$ cat config.mk
export PLATFORM = ihp-sg13g2
export DESIGN_NAME = io_bus_arbiter
export DESIGN_NICKNAME = d
export VERILOG_FILES = /design/src/rtl/io_bus_arbiter.sv
export SDC_FILE = /design/constraint.sdc
export NUM_CORES = 1
export LEC_CHECK = 0
export BUFFER_PORTS_ARGS = -buffer_cell sg13g2_buf_4
export CAP_MARGIN = 5
export CORE_MARGIN = 25
export CORE_UTILIZATION = 50
export DETAILED_ROUTE_END_ITERATION = 16
export PLACE_DENSITY = 0.86
export SETUP_SLACK_MARGIN = 0.1
export SLEW_MARGIN = 20
export SYNTH_ARGS = -nofsm -noshare
export SYNTH_HDL_FRONTEND = slang
export SYNTH_SLANG_ARGS = --single-unit
$ cat constraint.sdc
create_clock -name clk -period 4.29 [get_ports clk]
set_clock_uncertainty 0.05 [all_clocks]
set_input_delay 0.2145 -clock clk [delete_from_list [all_inputs] [get_ports clk]]
set_output_delay 0.2145 -clock clk [all_outputs]
set_load 0.02 [all_outputs]
$ cat src/rtl/io_bus_arbiter.sv
// rtl/io_bus_arbiter.sv - round-robin arbiter onto the iosystem even/odd byte-bank register port
module io_bus_arbiter #(
  parameter int          NUM_REQ    = 2,
  parameter logic [14:0] IDLE_RADDR = 15'h7FFF
) (
  input  logic                   clk,
  input  logic                   reset,
  input  logic [NUM_REQ-1:0]     req_valid,
  input  logic [NUM_REQ-1:0]     req_write,
  input  logic [NUM_REQ-1:0]     req_wide,
  input  logic [16*NUM_REQ-1:0]  req_addr,
  input  logic [16*NUM_REQ-1:0]  req_wdata,
  output logic [NUM_REQ-1:0]     req_ready,
  output logic [NUM_REQ-1:0]     rsp_valid,
  output logic [15:0]            rsp_rdata,
  output logic                   busy,
  output logic [14:0]            read_addr_even,
  output logic [14:0]            read_addr_odd,
  output logic [14:0]            write_addr_even,
  output logic [14:0]            write_addr_odd,
  output logic [7:0]             write_data_even,
  output logic [7:0]             write_data_odd,
  output logic                   write_en_even,
  output logic                   write_en_odd,
  input  logic [7:0]             read_data_even,
  input  logic [7:0]             read_data_odd
);

  localparam int PW = (NUM_REQ > 1) ? $clog2(NUM_REQ) : 1;
  localparam logic [14:0] IDLE_WADDR = IDLE_RADDR ^ 15'h0001;

  typedef enum logic [1:0] {S_IDLE, S_ISSUE, S_WAIT} state_t;

  state_t               state, state_nxt;
  logic [PW-1:0]        prio;
  logic                 grant_found;
  logic [PW-1:0]        grant_idx;
  logic [PW-1:0]        scan_idx;
  logic [NUM_REQ-1:0]   grant_oh;
  logic                 accept;

  logic                 sel_write, sel_wide;
  logic [15:0]          sel_addr, sel_wdata;
  logic [14:0]          word_idx, word_idx_inc;
  logic [14:0]          even_idx, odd_idx;
  logic                 even_used, odd_used;
  logic [7:0]           even_byte, odd_byte;

  logic                 lat_write, lat_wide, lat_odd;
  logic [PW-1:0]        lat_idx;
  logic [NUM_REQ-1:0]   lat_oh;
  logic [7:0]           lo_byte, hi_byte;

  logic [14:0]          ra_even_n, ra_odd_n, wa_even_n, wa_odd_n;
  logic [7:0]           wd_even_n, wd_odd_n;
  logic                 we_even_n, we_odd_n;
  logic [NUM_REQ-1:0]   rsp_valid_n;
  logic [15:0]          rsp_rdata_n;

  // Round-robin search starting at the current highest-priority requester
  always_comb begin
    grant_found = 1'b0;
    grant_idx   = '0;
    scan_idx    = '0;
    for (int k = 0; k < NUM_REQ; k++) begin
      scan_idx = PW'((int'(prio) + k) % NUM_REQ);
      if (!grant_found && req_valid[scan_idx]) begin
        grant_found = 1'b1;
        grant_idx   = scan_idx;
      end
    end
  end

  // One-hot forms of the live grant and of the in-flight requester
  always_comb begin
    grant_oh = '0;
    lat_oh   = '0;
    for (int i = 0; i < NUM_REQ; i++) begin
      grant_oh[i] = grant_found && (grant_idx == PW'(i));
      lat_oh[i]   = (lat_idx == PW'(i));
    end
  end

  assign accept    = (state == S_IDLE) && grant_found;
  assign req_ready = (state == S_IDLE) ? grant_oh : '0;
  assign busy      = (state != S_IDLE);

  // Byte-lane mapping of the winning request: low byte lands on the bank picked by A[0]
  always_comb begin
    sel_write    = req_write[grant_idx];
    sel_wide     = req_wide[grant_idx];
    sel_addr     = req_addr[16*grant_idx +: 16];
    sel_wdata    = req_wdata[16*grant_idx +: 16];
    word_idx     = sel_addr[15:1];
    word_idx_inc = word_idx + 15'd1;
    odd_idx      = word_idx;
    even_idx     = sel_addr[0] ? word_idx_inc : word_idx;
    even_used    = !sel_addr[0] || sel_wide;
    odd_used     = sel_addr[0] || sel_wide;
    even_byte    = sel_addr[0] ? sel_wdata[15:8] : sel_wdata[7:0];
    odd_byte     = sel_addr[0] ? sel_wdata[7:0]  : sel_wdata[15:8];
  end

  // State register plus the request latch and round-robin pointer
  always_ff @(posedge clk or posedge reset) begin
    if (reset) begin
      state     <= S_IDLE;
      prio      <= '0;
      lat_write <= 1'b0;
      lat_wide  <= 1'b0;
      lat_odd   <= 1'b0;
      lat_idx   <= '0;
    end else begin
      state <= state_nxt;
      if (accept) begin
        lat_write <= sel_write;
        lat_wide  <= sel_wide;
        lat_odd   <= sel_addr[0];
        lat_idx   <= grant_idx;
        prio      <= (grant_idx == PW'(NUM_REQ-1)) ? '0 : grant_idx + 1'b1;
      end
    end
  end

  // Next state: writes finish after ISSUE, reads spend one extra cycle for the bank latency
  always_comb begin
    state_nxt = state;
    case (state)
      S_IDLE:  if (accept) state_nxt = S_ISSUE;
      S_ISSUE: state_nxt = lat_write ? S_IDLE : S_WAIT;
      S_WAIT:  state_nxt = S_IDLE;
      default: state_nxt = S_IDLE;
    endcase
  end

  // Next values of the registered outputs; read and write index of a lane always differ in bit 0
  always_comb begin
    ra_even_n   = IDLE_RADDR;
    ra_odd_n    = IDLE_RADDR;
    wa_even_n   = IDLE_WADDR;
    wa_odd_n    = IDLE_WADDR;
    wd_even_n   = 8'h00;
    wd_odd_n    = 8'h00;
    we_even_n   = 1'b0;
    we_odd_n    = 1'b0;
    lo_byte     = lat_odd ? read_data_odd  : read_data_even;
    hi_byte     = lat_odd ? read_data_even : read_data_odd;
    rsp_valid_n = '0;
    rsp_rdata_n = rsp_rdata;
    if (accept) begin
      if (even_used) begin
        if (sel_write) begin
          wa_even_n = even_idx;
          wd_even_n = even_byte;
          we_even_n = 1'b1;
          ra_even_n = even_idx ^ 15'h0001;
        end else begin
          ra_even_n = even_idx;
          wa_even_n = even_idx ^ 15'h0001;
        end
      end
      if (odd_used) begin
        if (sel_write) begin
          wa_odd_n = odd_idx;
          wd_odd_n = odd_byte;
          we_odd_n = 1'b1;
          ra_odd_n = odd_idx ^ 15'h0001;
        end else begin
          ra_odd_n = odd_idx;
          wa_odd_n = odd_idx ^ 15'h0001;
        end
      end
    end
    if (state == S_ISSUE && lat_write) begin
      rsp_valid_n = lat_oh;
    end
    if (state == S_WAIT) begin
      rsp_valid_n = lat_oh;
      rsp_rdata_n = lat_wide ? {hi_byte, lo_byte} : {8'h00, lo_byte};
    end
  end

  // Output registers: bank port, completion pulse and held read data
  always_ff @(posedge clk or posedge reset) begin
    if (reset) begin
      read_addr_even  <= IDLE_RADDR;
      read_addr_odd   <= IDLE_RADDR;
      write_addr_even <= IDLE_WADDR;
      write_addr_odd  <= IDLE_WADDR;
      write_data_even <= 8'h00;
      write_data_odd  <= 8'h00;
      write_en_even   <= 1'b0;
      write_en_odd    <= 1'b0;
      rsp_valid       <= '0;
      rsp_rdata       <= 16'h0000;
    end else begin
      read_addr_even  <= ra_even_n;
      read_addr_odd   <= ra_odd_n;
      write_addr_even <= wa_even_n;
      write_addr_odd  <= wa_odd_n;
      write_data_even <= wd_even_n;
      write_data_odd  <= wd_odd_n;
      write_en_even   <= we_even_n;
      write_en_odd    <= we_odd_n;
      rsp_valid       <= rsp_valid_n;
      rsp_rdata       <= rsp_rdata_n;
    end
  end

endmodule

After elaboration in Yosys (flattened, before gate mapping)
Cells that the tools add are included.
{"block": "word_totals", "reg_bits": 103, "inputBits": 88, "output_inout_bits": 99}
{"block": "classes", "n_addsub": 3, "n_lt_le_gt_ge": 3, "n_eq_ne": 3, "shifts": 2, "n_mux": 48, "n_bitwise": 4, "n_reduce_logical": 11}
{"op": "$mux W15", "count": 9}
{"op": "$mux W8", "count": 10}
{"op": "$shiftx A32 B6 Y16", "count": 2}
{"op": "$mux W1", "count": 22}
{"op": "$mux W16", "count": 1}
{"op": "$add A15 B1 Y15 const B", "count": 1}
{"op": "$mux W2", "count": 5}
{"op": "$lt A1 B2 Y1 const B", "count": 3}
{"op": "$logic_and A1 B1 Y1", "count": 5}
{"op": "$not A1 Y1", "count": 4}
{"op": "$pmux W2 S2", "count": 1}
{"op": "$add A1 B1 Y1 const B", "count": 2}
{"op": "$eq A2 B1 Y1 const B", "count": 1}
{"op": "$eq A2 B2 Y1 const B", "count": 1}
{"op": "$logic_not A1 Y1", "count": 2}
{"op": "$logic_not A2 Y1", "count": 1}
{"op": "$logic_or A1 B1 Y1", "count": 2}
{"op": "$ne A2 B2 Y1 const B", "count": 1}
{"op": "$reduce_bool A2 Y1", "count": 1}

Logic depth before layout (Yosys ltp)
Gate-level depths: netlist of the first run.
{"block": "depth", "ltp_word": 13, "ltp_mapped": 8}

Worst setup path after synthesis of the first run
No wires, ideal clock.
{"block": "synth_path", "path_kind": "input to register", "from": "in req_valid[0]", "to": "reg write_addr_odd[3]", "setup_time_ns": 0.118, "arrival_time_ns": 1.079, "required_ns": 4.122, "path_slack_ns": 3.044, "path_stages": 6, "n_path_buf": 1, "path_cell_list": "nor2b_2 o21ai_1 nand2_2 o21ai_1 buf_8 nor2_2"}
{"block": "synth_between", "elab_chain_len": 11, "elab_cells_between_ends": 17}
{"element": "start: declaration", "line_no": "8", "text": "input logic [NUM_REQ-1:0] req_valid,"}
{"element": "branches (longest 10 deep; another with $shiftx A32 B6 Y16)"}
{"element": "$mux W15 *", "line_no": "150", "text": "if (accept) begin"}
{"element": "end signal: assignment", "line_no": "200", "text": "write_addr_odd <= wa_odd_n;"}
{"element": "end: declaration", "line_no": "20", "text": "output logic [14:0] write_addr_odd,"}
Mark *: on every way between the ends. The select of a mux whose other input is x is not followed.
A chain may end at the register's enable or synchronous reset.

Final worst setup path of the first run
{"block": "layout_path", "from": "reg prio", "to": "reg write_addr_odd[7]"}
{"block": "layout_between", "elab_chain_len": 11, "elab_cells_between_ends": 18}
{"element": "start: declaration", "line_no": "35", "text": "logic [PW-1:0] prio;"}
{"element": "start signal: assignment", "line_no": "120", "text": "prio <= (grant_idx == PW'(NUM_REQ-1)) ? '0 : grant_idx + 1'b1;"}
{"element": "branches (longest 10 deep; another with $shiftx A32 B6 Y16)"}
{"element": "$mux W15 *", "line_no": "150"}
Marked as above.

==> impl_summary.md, run 1 <==
STA
Setup repair after global routing left no endpoint under its margin. In the post-route analysis, the smallest setup slack over all paths is 2.41 ns. The count of endpoints failing hold in the final timing report is 0. For the final routed database, the setup TNS stands at 0 ns.

Derived from the worst setup path, the maximum achievable clock frequency is 0.532 GHz. The transition time at the pin with the least slew margin is 0.581 ns. The part of the cycle the worst path needs is 43.8%. The max-fanout violation count was 1. The number of pins with negative max-slew slack in the final report was 0. The worst path in the final design needs a cycle of 1.88 ns, including I/O delays and setup. The tightest slew margin relative to the limit is 76.8%.

Setup violations remaining at the end of the flow were counted as 0.

Outcome
The checks that failed: fanout limit. The run finished, with violations left.

Routing
The overall via count from detail_route is 3,651. After the first detailed-routing iteration, the DRC count stood at 227. The routed length on Metal4 is 529 um. The average wire per cell in the routed design is 29.7 um. In the routed design, unresolved DRC markers number 0. The wire length on Metal3 is 8.19 mm.

Using the TritonRoute via totals, the vias-per-cell ratio works out to 5.66. The highest metal layer carrying signal wires in the routed design is Metal5. Summed over all layers, the routed wires come to 19.1 mm. The detailed-routing wirelength on Metal2 is 10.4 mm. The number of iterations in the first detailed-routing pass is 4. The post-route antenna net violation count is 0.

Floorplanning
Row generation in the floorplan step produced 31 rows. The die outline height is 170 um. The total number of tap cells is 0.

The number of placed I/O pins is 187. The floorplan step defined a die boundary enclosing 28,900 um^2. After floorplanning, the core was sized to cover 14,000 um^2. In this run the horizontal extent of the chip is 170 um. The starting utilization of the core area is 51.5%.

Job
Across the run, the number of max-cap violations was 0.

Yosys
By area the synthesized netlist is led by sg13g2_dfrbpq_1 51%, sg13g2_mux2_1 8.3%, sg13g2_nor2_1 4.7%. In this run, synthesis produced a sequential element count of 75. The post-synthesis average cell area is 16.1 um^2. In this run, distinct cell masters in the synthesized netlist total 29. The cell count after synthesis is 448.

The fraction of post-synthesis cell area in the top cell type by area is 50.9%. Summing the sequential cell areas from Yosys gives 50.9% of the chip area. Summing every instance area after synthesis gives 7210 um^2.

The cell type with the largest total area after synthesis is sg13g2_dfrbpq_1. The total of warnings raised by yosys is 1. The number of nets in the synthesized netlist is 536.

GRT
The number of antenna violations at the first check in global routing came to 0. The number of global-route vias before repair was 3,783. After global routing the overflow that remains totals 0. Across every metal layer, demand over resource in global routing totals 8.86%. The first global-routing pass estimated 27.8 mm of wire.

The pin count of the biggest net entering global routing is 17.

Setup path
Data arrives at the worst endpoint at 2.04 ns. The cell with the biggest individual delay on the critical path is sg13g2_o21ai_1. STA classifies the critical path startpoint as a flop. The startpoint of the worst-slack reg-to-reg timing path is prio. Traced cell by cell, the critical path runs through nand2b_1 > buf_1 > nand3_1 > nand2_2 > o21ai_1 > buf_1 > nor2_1. The worst flop-to-flop path endpoint is write_addr_odd[7]. The number of buffer and inverter stages on the critical path is 2. The nature of the critical path endpoint is a flop. The number of cell instances on the worst register-to-register path is 7. The timing endpoint of the critical path is write_addr_odd[7]. The critical path depth is 7.

STA puts the critical path data required time at 4.45 ns. The critical path is of the reg2reg type. For this run, the slowest stage of the critical path takes 0.51 ns. Grouping stages by cell kind, the critical path spends the most delay in simple AND/OR/NAND/NOR gates. Of all nets on the critical path, the largest fanout is 8. Setup slack on the worst reg-to-reg path comes out at 2.41 ns.

The most numerous cell on the critical path is sg13g2_buf_1. The startpoint of the most critical setup path is prio.

Clocking
The clock root buffer is sg13g2_buf_4. For this design, the CTS-stage hold fixing added 0 buffers. The CTS tree is built. Post-CTS timing repair inserted 0 buffers for setup.

The H-tree level count is 4. In this run, post-CTS repair resized a total of 0 instances. Clock tree synthesis inserted a total of 17 buffers.

The CTS clock-pin slew for the worst setup and hold paths is 0.03 ns. The clock net sink count is 75. The maximum root-to-sink buffer count is 2. The clock insertion delay at the later pin of the skew report is 0.33 ns.

Layout
The final-stage net count is 730. From synthesis to final layout, the design area changed by 41.5%. The filler cells instantiated in the layout total 605.

At the end of the flow the core is filled with cells to 72.9%. 0 antenna diodes ended up in the layout. The share of cells above drive strength 1 is 33.6%.

Pwr
The areal power density over the cells is 264 nW/um^2. The static leakage is 332 nW. The largest voltage drop on the vdd net is 3220 uV.

Min path
The tightest min-delay check is of the in2reg type.

Placement
Input and output buffers added on the ports amount to 186. The congestion estimate from routability-driven global placement came to 0.576. Prior to clock tree synthesis, the placed netlist has a worst setup slack of 2.34 ns. The placed wire-length estimate is 16.3 mm.
-- flip-flops by register name, summed over array words and instances, names as in the netlist --
register and count:
lat_idx 1, write_data_even 8, write_en_odd 1, read_addr_even 2
lat_odd 1, write_data_odd 8, prio 1, read_addr_odd 2
write_addr_even 14, write_en_even 1, rsp_rdata 16, lat_write 1
write_addr_odd 14, lat_wide 1, state 2, rsp_valid 2
-- worst min path at each step --
stage	from	endpoint	slack, ns	depth (start not counted)
after floorplan	lat_write	state[1]	0.19	1
after global placement	lat_write	state[1]	0.20	1
after detailed placement	lat_write	state[1]	0.20	1
after CTS	read_data_even[1]	rsp_rdata[9]	0.04	3
after global routing	read_data_odd[5]	rsp_rdata[5]	0.03	3
final	read_data_even[6]	rsp_rdata[14]	0.05	3
-- report_power, final --
| group | switching [W] | internal [W] |
|---|---|---|
| sequential | 0.0000541 | 0.00123 |
| combinational | 0.000507 | 0.000436 |
| clock | 0.000183 | 0.000284 |
| total | 0.000744 | 0.00195 |
-- cells in the mapped netlist, drive strengths merged --
master   n
a21oi   30
nor3    24
nand4    3
nand3   12
and3     6
dfrbpq  75
a22oi    4
nand2b   4
and4     2
nor2    57
inv     39
and2     7
or2      1
a221oi   1
a21o    16
o21ai   27
xnor2    4
nor2b   24
nand2   26
buf     50
xor2     2
or3      1
mux2    33
-- tightest hold or removal path: stages --
cell and delay [ns]:
sg13g2_buf_4 0.06, sg13g2_a21oi_1 0.08, sg13g2_o21ai_1 0.05
-- per-stage QoR --
step / cell area, um^2 / total power (W) / hold WS [ns] / cells
after global routing: 10200 / 0.00283 / 0.0338 / 645
after detailed placement: 9790 / 0.00224 / 0.203 / 623
after global placement: 9790 / 0.00222 / 0.197 / 623
after CTS: 10200 / 0.00272 / 0.0388 / 645
final: 10200 / 0.00270 / 0.0499 / 645
after floorplan: 7210 / 0.00180 / 0.188 / 448
-- routing by layer --
layer / global-route usage (%) / up-vias
Metal1: - / 1911
Metal2: 22.7 / 1641
Metal3: 13.6 / 97
Metal4: 0.109 / 2
Metal5: 0 / -
-- final cells by class --
cell class                 instances  area, um^2  share of cell area [%]
sequential                        75        3670                    36.0
timing repair buffer             225        2980                    29.2
multi-input combinational        284        2920                    28.6
clock buffer                      17         392                    3.84
inverter                          39         218                    2.13
clock inverter                     5        27.2                   0.267
-- logic make-up (layout without fill, tap and decap cells) --
family | after synthesis | after routing | share of synthesized area, %
compound gates | 78 | 78 | 10.8
simple gates | 167 | 167 | 20.1
buf+inv | 89 | 286 | 8.63
flops | 75 | 75 | 50.9
mux | 33 | 33 | 8.30
xor+xnor | 6 | 6 | 1.21
-- cell usage in the layout (no fill, tap or decap) --
| master | count |
|---|---|
| sg13g2_a22oi_1 | 4 |
| sg13g2_nor2_2 | 10 |
| sg13g2_mux2_1 | 33 |
| sg13g2_inv_1 | 43 |
| sg13g2_nand3_1 | 12 |
| sg13g2_dfrbpq_1 | 75 |
| sg13g2_a21o_1 | 16 |
| sg13g2_or3_1 | 1 |
| sg13g2_buf_1 | 39 |
| sg13g2_nor2_1 | 47 |
| sg13g2_nor3_1 | 24 |
| sg13g2_xor2_1 | 2 |
| sg13g2_nor2b_1 | 22 |
| sg13g2_and3_1 | 6 |
| sg13g2_nand2b_1 | 4 |
| sg13g2_or2_1 | 1 |
| sg13g2_and4_1 | 2 |
| sg13g2_buf_8 | 16 |
| sg13g2_nand2_1 | 25 |
| sg13g2_inv_4 | 1 |
| sg13g2_a21oi_1 | 30 |
| sg13g2_nand4_1 | 3 |
| sg13g2_o21ai_1 | 27 |
| sg13g2_a221oi_1 | 1 |
| sg13g2_buf_4 | 187 |
| sg13g2_nor2b_2 | 2 |
| sg13g2_and2_1 | 7 |
| sg13g2_nand2_2 | 1 |
| sg13g2_xnor2_1 | 4 |
No activity file was read; power rests on OpenSTA's default activity.
==> run 2: changes to the inputs <==
Clock period 4.29 ns to 1.8 ns, I/O delays scaled along.
==> run 2 against run 1 <==
  * The flow still finishes with violations (fanout limit)
  * Clock-buffer cell count unchanged
  * Highest routed layer is now Metal4
  * Die area unchanged
  * First-iteration DRC count increased by 46%
  * Clock power increased by 150%
  * Sequential share of layout area decreased by 2.7 points
==> impl_summary.md, run 2 (synthesis results as in run 1) <==
Placement
The routability congestion estimate was 0.571 (was 0.576). The placed wire-length estimate is 16.7 mm (was 16.3 mm). The placement-stage cell area is 9860 um^2 (was 9790 um^2).

The pre-CTS worst setup slack is 0.294 ns (was 2.34 ns). The number of buffers inserted by port buffering is 186 (unchanged).

GRT
The number of antenna violations at the first check in global routing is 0 (unchanged). The number of global-route vias before repair was 4,226 (was 3,783). The total global-route track usage is 10.9% (was 8.86%).

The residual overflow from global routing is 0 (unchanged). The pin count of the biggest net entering global routing came to 17 (unchanged). The first-pass GRT wire length is 33.9 mm (was 27.8 mm).

Clocking
The maximum root-to-sink buffer count is 2 (unchanged). The clock root buffer is sg13g2_buf_4 (unchanged). The CTS clock-pin slew for the worst setup and hold paths was 0.03 ns (about the same). The H-tree level count is 4 (unchanged). The clock insertion delay at the later pin of the skew report is 0.34 ns (was 0.33 ns). The number of CTS-inserted buffers was 17 (unchanged). The clock net sink count was 75 (unchanged). The CTS tree is built (unchanged).

Setup path
The type of the worst setup path is reg2reg (unchanged). The biggest cell delay along the critical path is 0.39 ns (was 0.51 ns). The type of origin of the critical path is a flop (unchanged). The cell with the biggest individual delay on the critical path is sg13g2_dlygate4sd3_1 (was sg13g2_o21ai_1). Crit path cell chain: nor2b_2 > nor2_2 > buf_2 > buf_1 > mux2_1 > dlygate4sd3_1 > nor2_1 (was nand2b_1 > buf_1 > nand3_1 > nand2_2 > o21ai_1 > buf_1 > nor2_1). The maximum fanout along the worst path was 8 (unchanged). The data arrival at the endpoint of the critical path was 1.82 ns (was 2.04 ns). The data required time of the critical path is 1.96 ns (was 4.45 ns). The nature of the critical path endpoint is a flop (unchanged).

Pwr
The portion of total power attributed to sequential cells came to 45.7% (was 47.7%). The switching part of the total came to 29.1% (was 27.6%). The switching power came to 0.00197 W (was 0.000744 W).

The areal power density over the cells is 612 nW/um^2 (was 264 nW/um^2). The largest voltage drop on the vdd net is 9780 uV (was 3220 uV). The power share of the combinational group was 37.3% (was 35.0%).

The static leakage is 301 nW (was 332 nW). The share of total power in the clock network came to 17.0% (was 17.3%). The internal power is 0.00480 W (was 0.00195 W).

Layout
The flip-flop count of the largest register, all copies and words added is 16 (unchanged). Largest registers: rsp_rdata: 16 flops, write_addr_even: 14 flops, write_addr_odd: 14 flops (unchanged). The post-synthesis to final-layout area growth is 53.2% (was 41.5%). The final non-filler cell area is 11,100 um^2 (was 10,200 um^2). The combined area of the multi-input logic cells is 2920 um^2 (unchanged).

The number of inserted diodes is 0 (unchanged). The final-stage net count came to 789 (was 730). The combined flip-flop and latch cell area came to 3670 um^2 (unchanged). The register ranked first by flip-flop count was rsp_rdata (unchanged). The share of cells above drive strength 1 is 31.3% (was 33.6%).

Leading cell types in the layout, fill and taps excluded: 187 x sg13g2_buf_4, 75 x sg13g2_dfrbpq_1, 50 x sg13g2_buf_1, 47 x sg13g2_nor2_1, 45 x sg13g2_dlygate4sd3_1 (was 187 x sg13g2_buf_4, 75 x sg13g2_dfrbpq_1, 47 x sg13g2_nor2_1, 43 x sg13g2_inv_1, 39 x sg13g2_buf_1). The commonest non-fill, non-tap cell in the layout is sg13g2_buf_4 (unchanged). The filler cell count is 515 (was 605).

Floorplanning
The starting utilization of the core area is 51.5% (unchanged). The area of the die came to 28,900 um^2 (unchanged). The die outline height is 170 um (unchanged). The standard cell core area came to 14,000 um^2 (unchanged). The placement row count is 31 (unchanged).

The die width came to 170 um (unchanged). The number of placed I/O pins is 187 (unchanged). The total number of tap cells was 0 (unchanged).

STA
Setup repair after global routing missed its margin: yes (was no). The setup TNS after final layout was 0 ns (unchanged). The part of the cycle the worst path needs is 92.4% (was 43.8%). The number of endpoints failing setup at the final stage came to 0 (unchanged). The count of endpoints failing hold in the final timing report is 0 (unchanged). The tightest slew margin relative to the limit came to 88.3% (was 76.8%). The transition time at the pin with the least slew margin is 0.294 ns (was 0.581 ns).

The final-layout worst hold slack came to 0.0146 ns (was 0.0499 ns). The fmax is 0.601 GHz (was 0.532 GHz). The worst-case setup margin in the final layout is 0.136 ns (was 2.41 ns). The max-fanout violation count is 1 (unchanged). The number of pins with negative max-slew slack in the final report is 0 (unchanged). The clock period minus worst slack is 1.66 ns (was 1.88 ns).

Min path
The type of the worst min-delay path was in2reg (unchanged).

Routing
The overall via count from detail_route was 4,268 (was 3,651). The wire length reported by the detailed router is 23.5 mm (was 19.1 mm). The average wire per cell in the routed design was 33.4 um (was 29.7 um). The initial detailed-routing violation count came to 331 (was 227).

The count of unresolved DRC violations after routing is 0 (unchanged). The vias per cell was 6.06 (was 5.66). The post-route antenna net violation count is 0 (unchanged).

The number of iterations in the first detailed-routing pass is 4 (unchanged).

Job
The number of maximum-capacitance constraint violations is 0 (unchanged).

Outcome
Failing checks: fanout limit (unchanged). Run status: finished with violations (unchanged).
==> run 2: routing by layer <==
metal,global-route usage (%),wire length [um],vias up
Metal1,-,-,2029
Metal2,30.2,12900,2011
Metal3,14.3,8840,228
Metal4,1.27,1710,0
Metal5,0,0,-
==> run 2: power by group through the flow <==
stage / clock [W] / combinational [W] / sequential (W)
final: 0.00115 / 0.00253 / 0.00309
after global routing: 0.00123 / 0.00272 / 0.00312
after global placement: 0 / 0.00221 / 0.00308
after detailed placement: 0 / 0.00228 / 0.00310
after CTS: 0.00113 / 0.00244 / 0.00307
after floorplan: 0 / 0.00110 / 0.00318
==> run 2: final cells by class <==
class	count	share of cell area [%]
inverter	39	1.97
timing repair buffer	284	34.6
sequential	75	33.2
clock inverter	5	0.246
clock buffer	17	3.55
multi-input combinational	284	26.4
==> run 2: per-stage QoR <==
step / power [W] / utilization [%] / cells
finish: 0.00677 / 78.9 / 704
global route: 0.00707 / 78.9 / 704
CTS: 0.00664 / 78.6 / 699
detailed placement: 0.00538 / 70.4 / 632
global placement: 0.00530 / 70.4 / 632
floorplan: 0.00428 / - / 448
==> run 2: path summary, 6_finish.rpt <==
kind / from / end / slack, ns / cells past startpoint
worst max-delay path: prio / write_addr_odd[4] / 0.14 / 7
worst min-delay path: req_wdata[18] / write_data_even[2] / 0.01 / 4
worst max register to register: prio / write_addr_odd[4] / 0.14 / 7
worst min register to register: lat_write / state[1] / 0.22 / 1
max in group asynchronous: reset / write_data_even[0] / 1.09 / 4
min in group asynchronous: reset / lat_wide / 0.03 / 2
==> run 2: critical path, delay by kind of cell, from the launching register on <==
family	cells	cell delay, ns
flops	1	0.20
simple gates	3	0.31
buf+inv	3	0.76
mux	1	0.21
==> run 2: repair_timing <==
action | in CTS | in global routing
resized for setup | 0 | 1
hold buffers | 45 | 0
endpoints found under the setup margin | 0 | 4
endpoints found under the hold margin | 29 | 0
setup buffers | 0 | 5
==> run 3: changes to the inputs <==
Settings changed: GPL_TIMING_DRIVEN from default to 0.
==> run 3 against run 2 <==
  * The run still ends with fanout limit unresolved
  * Clock-buffer cell count unchanged
  * Die area stayed put
  * Sequential cell count unchanged
  * Worst hold slack lost 0.0012 ns
  * Sequential power is essentially flat
  * Setup slack got worse by 0.015 ns
  * Final area rose by 4.9%
  * Critical endpoint is now req_ready[0]
  * Largest power group unchanged
==> impl_summary.md, run 3 (synthesis results as in run 1) <==
Outcome
Run status: finished with violations (unchanged). Failing checks: fanout limit (unchanged).

STA
The fmax is 0.596 GHz (was 0.601 GHz). The part of the cycle the worst path needs is 93.3% (was 92.4%). Setup repair after global routing missed its margin: yes (unchanged). The number of pins with negative max-slew slack in the final report is 0 (unchanged). The max-fanout violation count is 1 (unchanged). The number of endpoints failing setup at the final stage is 0 (unchanged). The clock period minus worst slack is 1.68 ns (was 1.66 ns).

The tightest slew margin relative to the limit was 87.6% (was 88.3%). The transition time at the pin with the least slew margin was 0.311 ns (was 0.294 ns). The count of endpoints failing hold in the final timing report came to 0 (unchanged). The setup TNS after final layout was 0 ns (unchanged).

Setup path
Crit path cell chain: nor2b_2 > nor2_2 > buf_2 > buf_4 > buf_2 > buf_2 > nor2_1 > buf_4 (was nor2b_2 > nor2_2 > buf_2 > buf_1 > mux2_1 > dlygate4sd3_1 > nor2_1). The nature of the critical path endpoint is a primary output (was flop). The maximum fanout along the worst path is 8 (unchanged). The data arrival at the endpoint of the critical path was 1.54 ns (was 1.82 ns). The register-to-register setup slack is 0.17 ns (was 0.14 ns). The biggest cell delay along the critical path is 0.19 ns (was 0.39 ns). In this design, the critical path's most frequently occurring cell is sg13g2_buf_2. The type of the worst setup path is reg2out (was reg2reg). The cell with the biggest individual delay on the critical path is sg13g2_dfrbpq_1 (was sg13g2_dlygate4sd3_1). The type of origin of the critical path is a flop (unchanged). The data required time of the critical path is 1.66 ns (was 1.96 ns).

Routing
The vias per cell is 6.56 (was 6.06). The wire length on Metal3 is 10.7 mm (was 8.84 mm). The detailed-routing wirelength on Metal2 came to 14.1 mm (was 12.9 mm). The wire length reported by the detailed router is 28.3 mm (was 23.5 mm). The number of iterations in the first detailed-routing pass came to 8 (was 4). The post-route antenna net violation count is 0 (unchanged). The overall via count from detail_route is 4,954 (was 4,268). The initial detailed-routing violation count is 464 (was 331). The average wire per cell in the routed design is 37.5 um (was 33.4 um).

The routed length on Metal4 came to 3.45 mm (was 1.71 mm). The count of unresolved DRC violations after routing is 0 (unchanged).

GRT
The residual overflow from global routing is 0 (unchanged). The number of global-route vias before repair is 4,658 (was 4,226). The total global-route track usage is 12.1% (was 10.9%). The first-pass GRT wire length was 37.6 mm (was 33.9 mm).

The number of antenna violations at the first check in global routing is 0 (unchanged). The pin count of the biggest net entering global routing came to 17 (unchanged).

Layout
The combined area of the multi-input logic cells was 2920 um^2 (unchanged). The number of standard cells in the final layout excluding fillers came to 755 (was 704). The flip-flop count of the largest register, all copies and words added is 16 (unchanged).

The number of inserted diodes is 0 (unchanged). The commonest non-fill, non-tap cell in the layout is sg13g2_buf_4 (unchanged). The share of cells above drive strength 1 is 30.3% (was 31.3%). The final-stage net count is 840 (was 789). The register ranked first by flip-flop count was rsp_rdata (unchanged). The combined flip-flop and latch cell area is 3670 um^2 (unchanged). The post-synthesis to final-layout area growth is 60.8% (was 53.2%). The final non-filler cell area is 11,600 um^2 (was 11,100 um^2). Largest registers: rsp_rdata: 16 flops, write_addr_even: 14 flops, write_addr_odd: 14 flops (unchanged). The filler cell count is 442 (was 515).

Leading cell types in the layout, fill and taps excluded: 189 x sg13g2_buf_4, 79 x sg13g2_buf_1, 75 x sg13g2_dfrbpq_1, 58 x sg13g2_dlygate4sd3_1, 47 x sg13g2_nor2_1 (was 187 x sg13g2_buf_4, 75 x sg13g2_dfrbpq_1, 50 x sg13g2_buf_1, 47 x sg13g2_nor2_1, 45 x sg13g2_dlygate4sd3_1).

Job
The number of maximum-capacitance constraint violations is 0 (unchanged).

Floorplanning
The die outline height is 170 um (unchanged). The die width is 170 um (unchanged). The placement row count was 31 (unchanged). The total number of tap cells is 0 (unchanged). The starting utilization of the core area was 51.5% (unchanged). The area of the die was 28,900 um^2 (unchanged).

The number of placed I/O pins is 187 (unchanged). The standard cell core area was 14,000 um^2 (unchanged).

Clocking
The maximum root-to-sink buffer count is 2 (unchanged). The clock root buffer is sg13g2_buf_4 (unchanged). The number of CTS-inserted buffers is 17 (unchanged).

The CTS tree is built (unchanged). The H-tree level count is 4 (unchanged). The clock net sink count came to 75 (unchanged).

The clock insertion delay at the later pin of the skew report is 0.34 ns (about the same). The CTS clock-pin slew for the worst setup and hold paths is 0.03 ns (about the same).

Pwr
The areal power density over the cells was 614 nW/um^2 (was 612 nW/um^2). The share of total power in the clock network is 16.5% (was 17.0%). The largest voltage drop on the vdd net was 18,700 uV (was 9780 uV). The switching part of the total is 30.9% (was 29.1%). The switching power is 0.00220 W (was 0.00197 W). The power share of the combinational group is 40.0% (was 37.3%). The internal power is 0.00492 W (was 0.00480 W). The static leakage is 284 nW (was 301 nW). The portion of total power attributed to sequential cells is 43.4% (was 45.7%).

Placement
The placement-stage cell area was 10,100 um^2 (was 9860 um^2). The placed wire-length estimate came to 17.8 mm (was 16.7 mm). The routability congestion estimate came to 0.578 (was 0.571). The number of buffers inserted by port buffering is 185 (was 186). The number of placed instances, taps included is 667 (was 632).

Min path
The type of the worst min-delay path is in2reg (unchanged).
[run 3: cell count changes in the layout (fill, tap and decap cells not counted), sizes merged]
| cell | before | now |
|---|---|---|
| dlygate4sd3 | 45 | 58 |
| buf | 256 | 294 |
[run 3: path summary, 6_finish.rpt]
kind,depth (start not counted),startpoint,end
min reg2reg,1,lat_idx,rsp_valid[0]
min in group asynchronous,3,reset,rsp_rdata[8]
min,4,req_wdata[25],write_data_even[1]
max in group asynchronous,5,reset,read_addr_odd[14]
max reg2reg,8,prio,write_addr_odd[3]
max,8,prio,req_ready[0]
[run 3: per-stage QoR]
| step | total power (W) | hold slack (ns) | worst slack, ns | utilization, % |
|---|---|---|---|---|
| finish | 0.00712 | 0.0134 | 0.121 | 82.8 |
| global route | 0.00738 | 0.00213 | 0.0431 | 82.8 |
| CTS | 0.00683 | 0.000215 | -0.0262 | 81.9 |
| detailed placement | 0.00554 | 0.209 | -0.218 | 72.4 |
| global placement | 0.00539 | 0.200 | -0.316 | 70.7 |
| floorplan | 0.00428 | 0.187 | 0.148 | - |
[run 3: final cells by class]
| type | count | share of cell area (%) |
|---|---|---|
| Sequential cell | 75 | 31.7 |
| Multi-Input combinational cell | 284 | 25.2 |
| Inverter | 39 | 1.88 |
| Clock inverter | 5 | 0.235 |
| Clock buffer | 17 | 3.38 |
| Buffer | 50 | 3.55 |
| Timing Repair Buffer | 285 | 34.1 |
[run 3: worst max-delay path, delay by kind of cell, from the launching register on]
family,cells,cell delay (ns)
buffers and inverters,5,0.66
flip-flops,1,0.19
AND/OR/NAND/NOR,3,0.36
[run 3: timing repair]
| item | in CTS | in global routing |
|---|---|---|
| hold endpoints to repair | 37 | 2 |
| setup buffers | 1 | 7 |
| pin swaps | 1 | 1 |
| hold buffers | 55 | 3 |
| resized for setup | 2 | 7 |
| endpoints found under the setup margin | 23 | 35 |
[run 3: per-layer routing]
metal | global-route usage, % | up-vias | part of all wire [%]
Metal1 | - | 2130 | -
Metal4 | 2.06 | 11 | 12
Metal3 | 16.3 | 433 | 38
Metal2 | 32.2 | 2380 | 50
Metal5 | 0 | - | 0.16
[run 3: power by group through the flow]
stage                     Combinational [W]  Sequential, W  Clock [W]
after global placement              0.00232        0.00308          0
final                               0.00285        0.00309    0.00118
after CTS                           0.00263        0.00306    0.00114
after floorplan                     0.00110        0.00318          0
after detailed placement            0.00246        0.00308          0
after global routing                0.00301        0.00312    0.00125
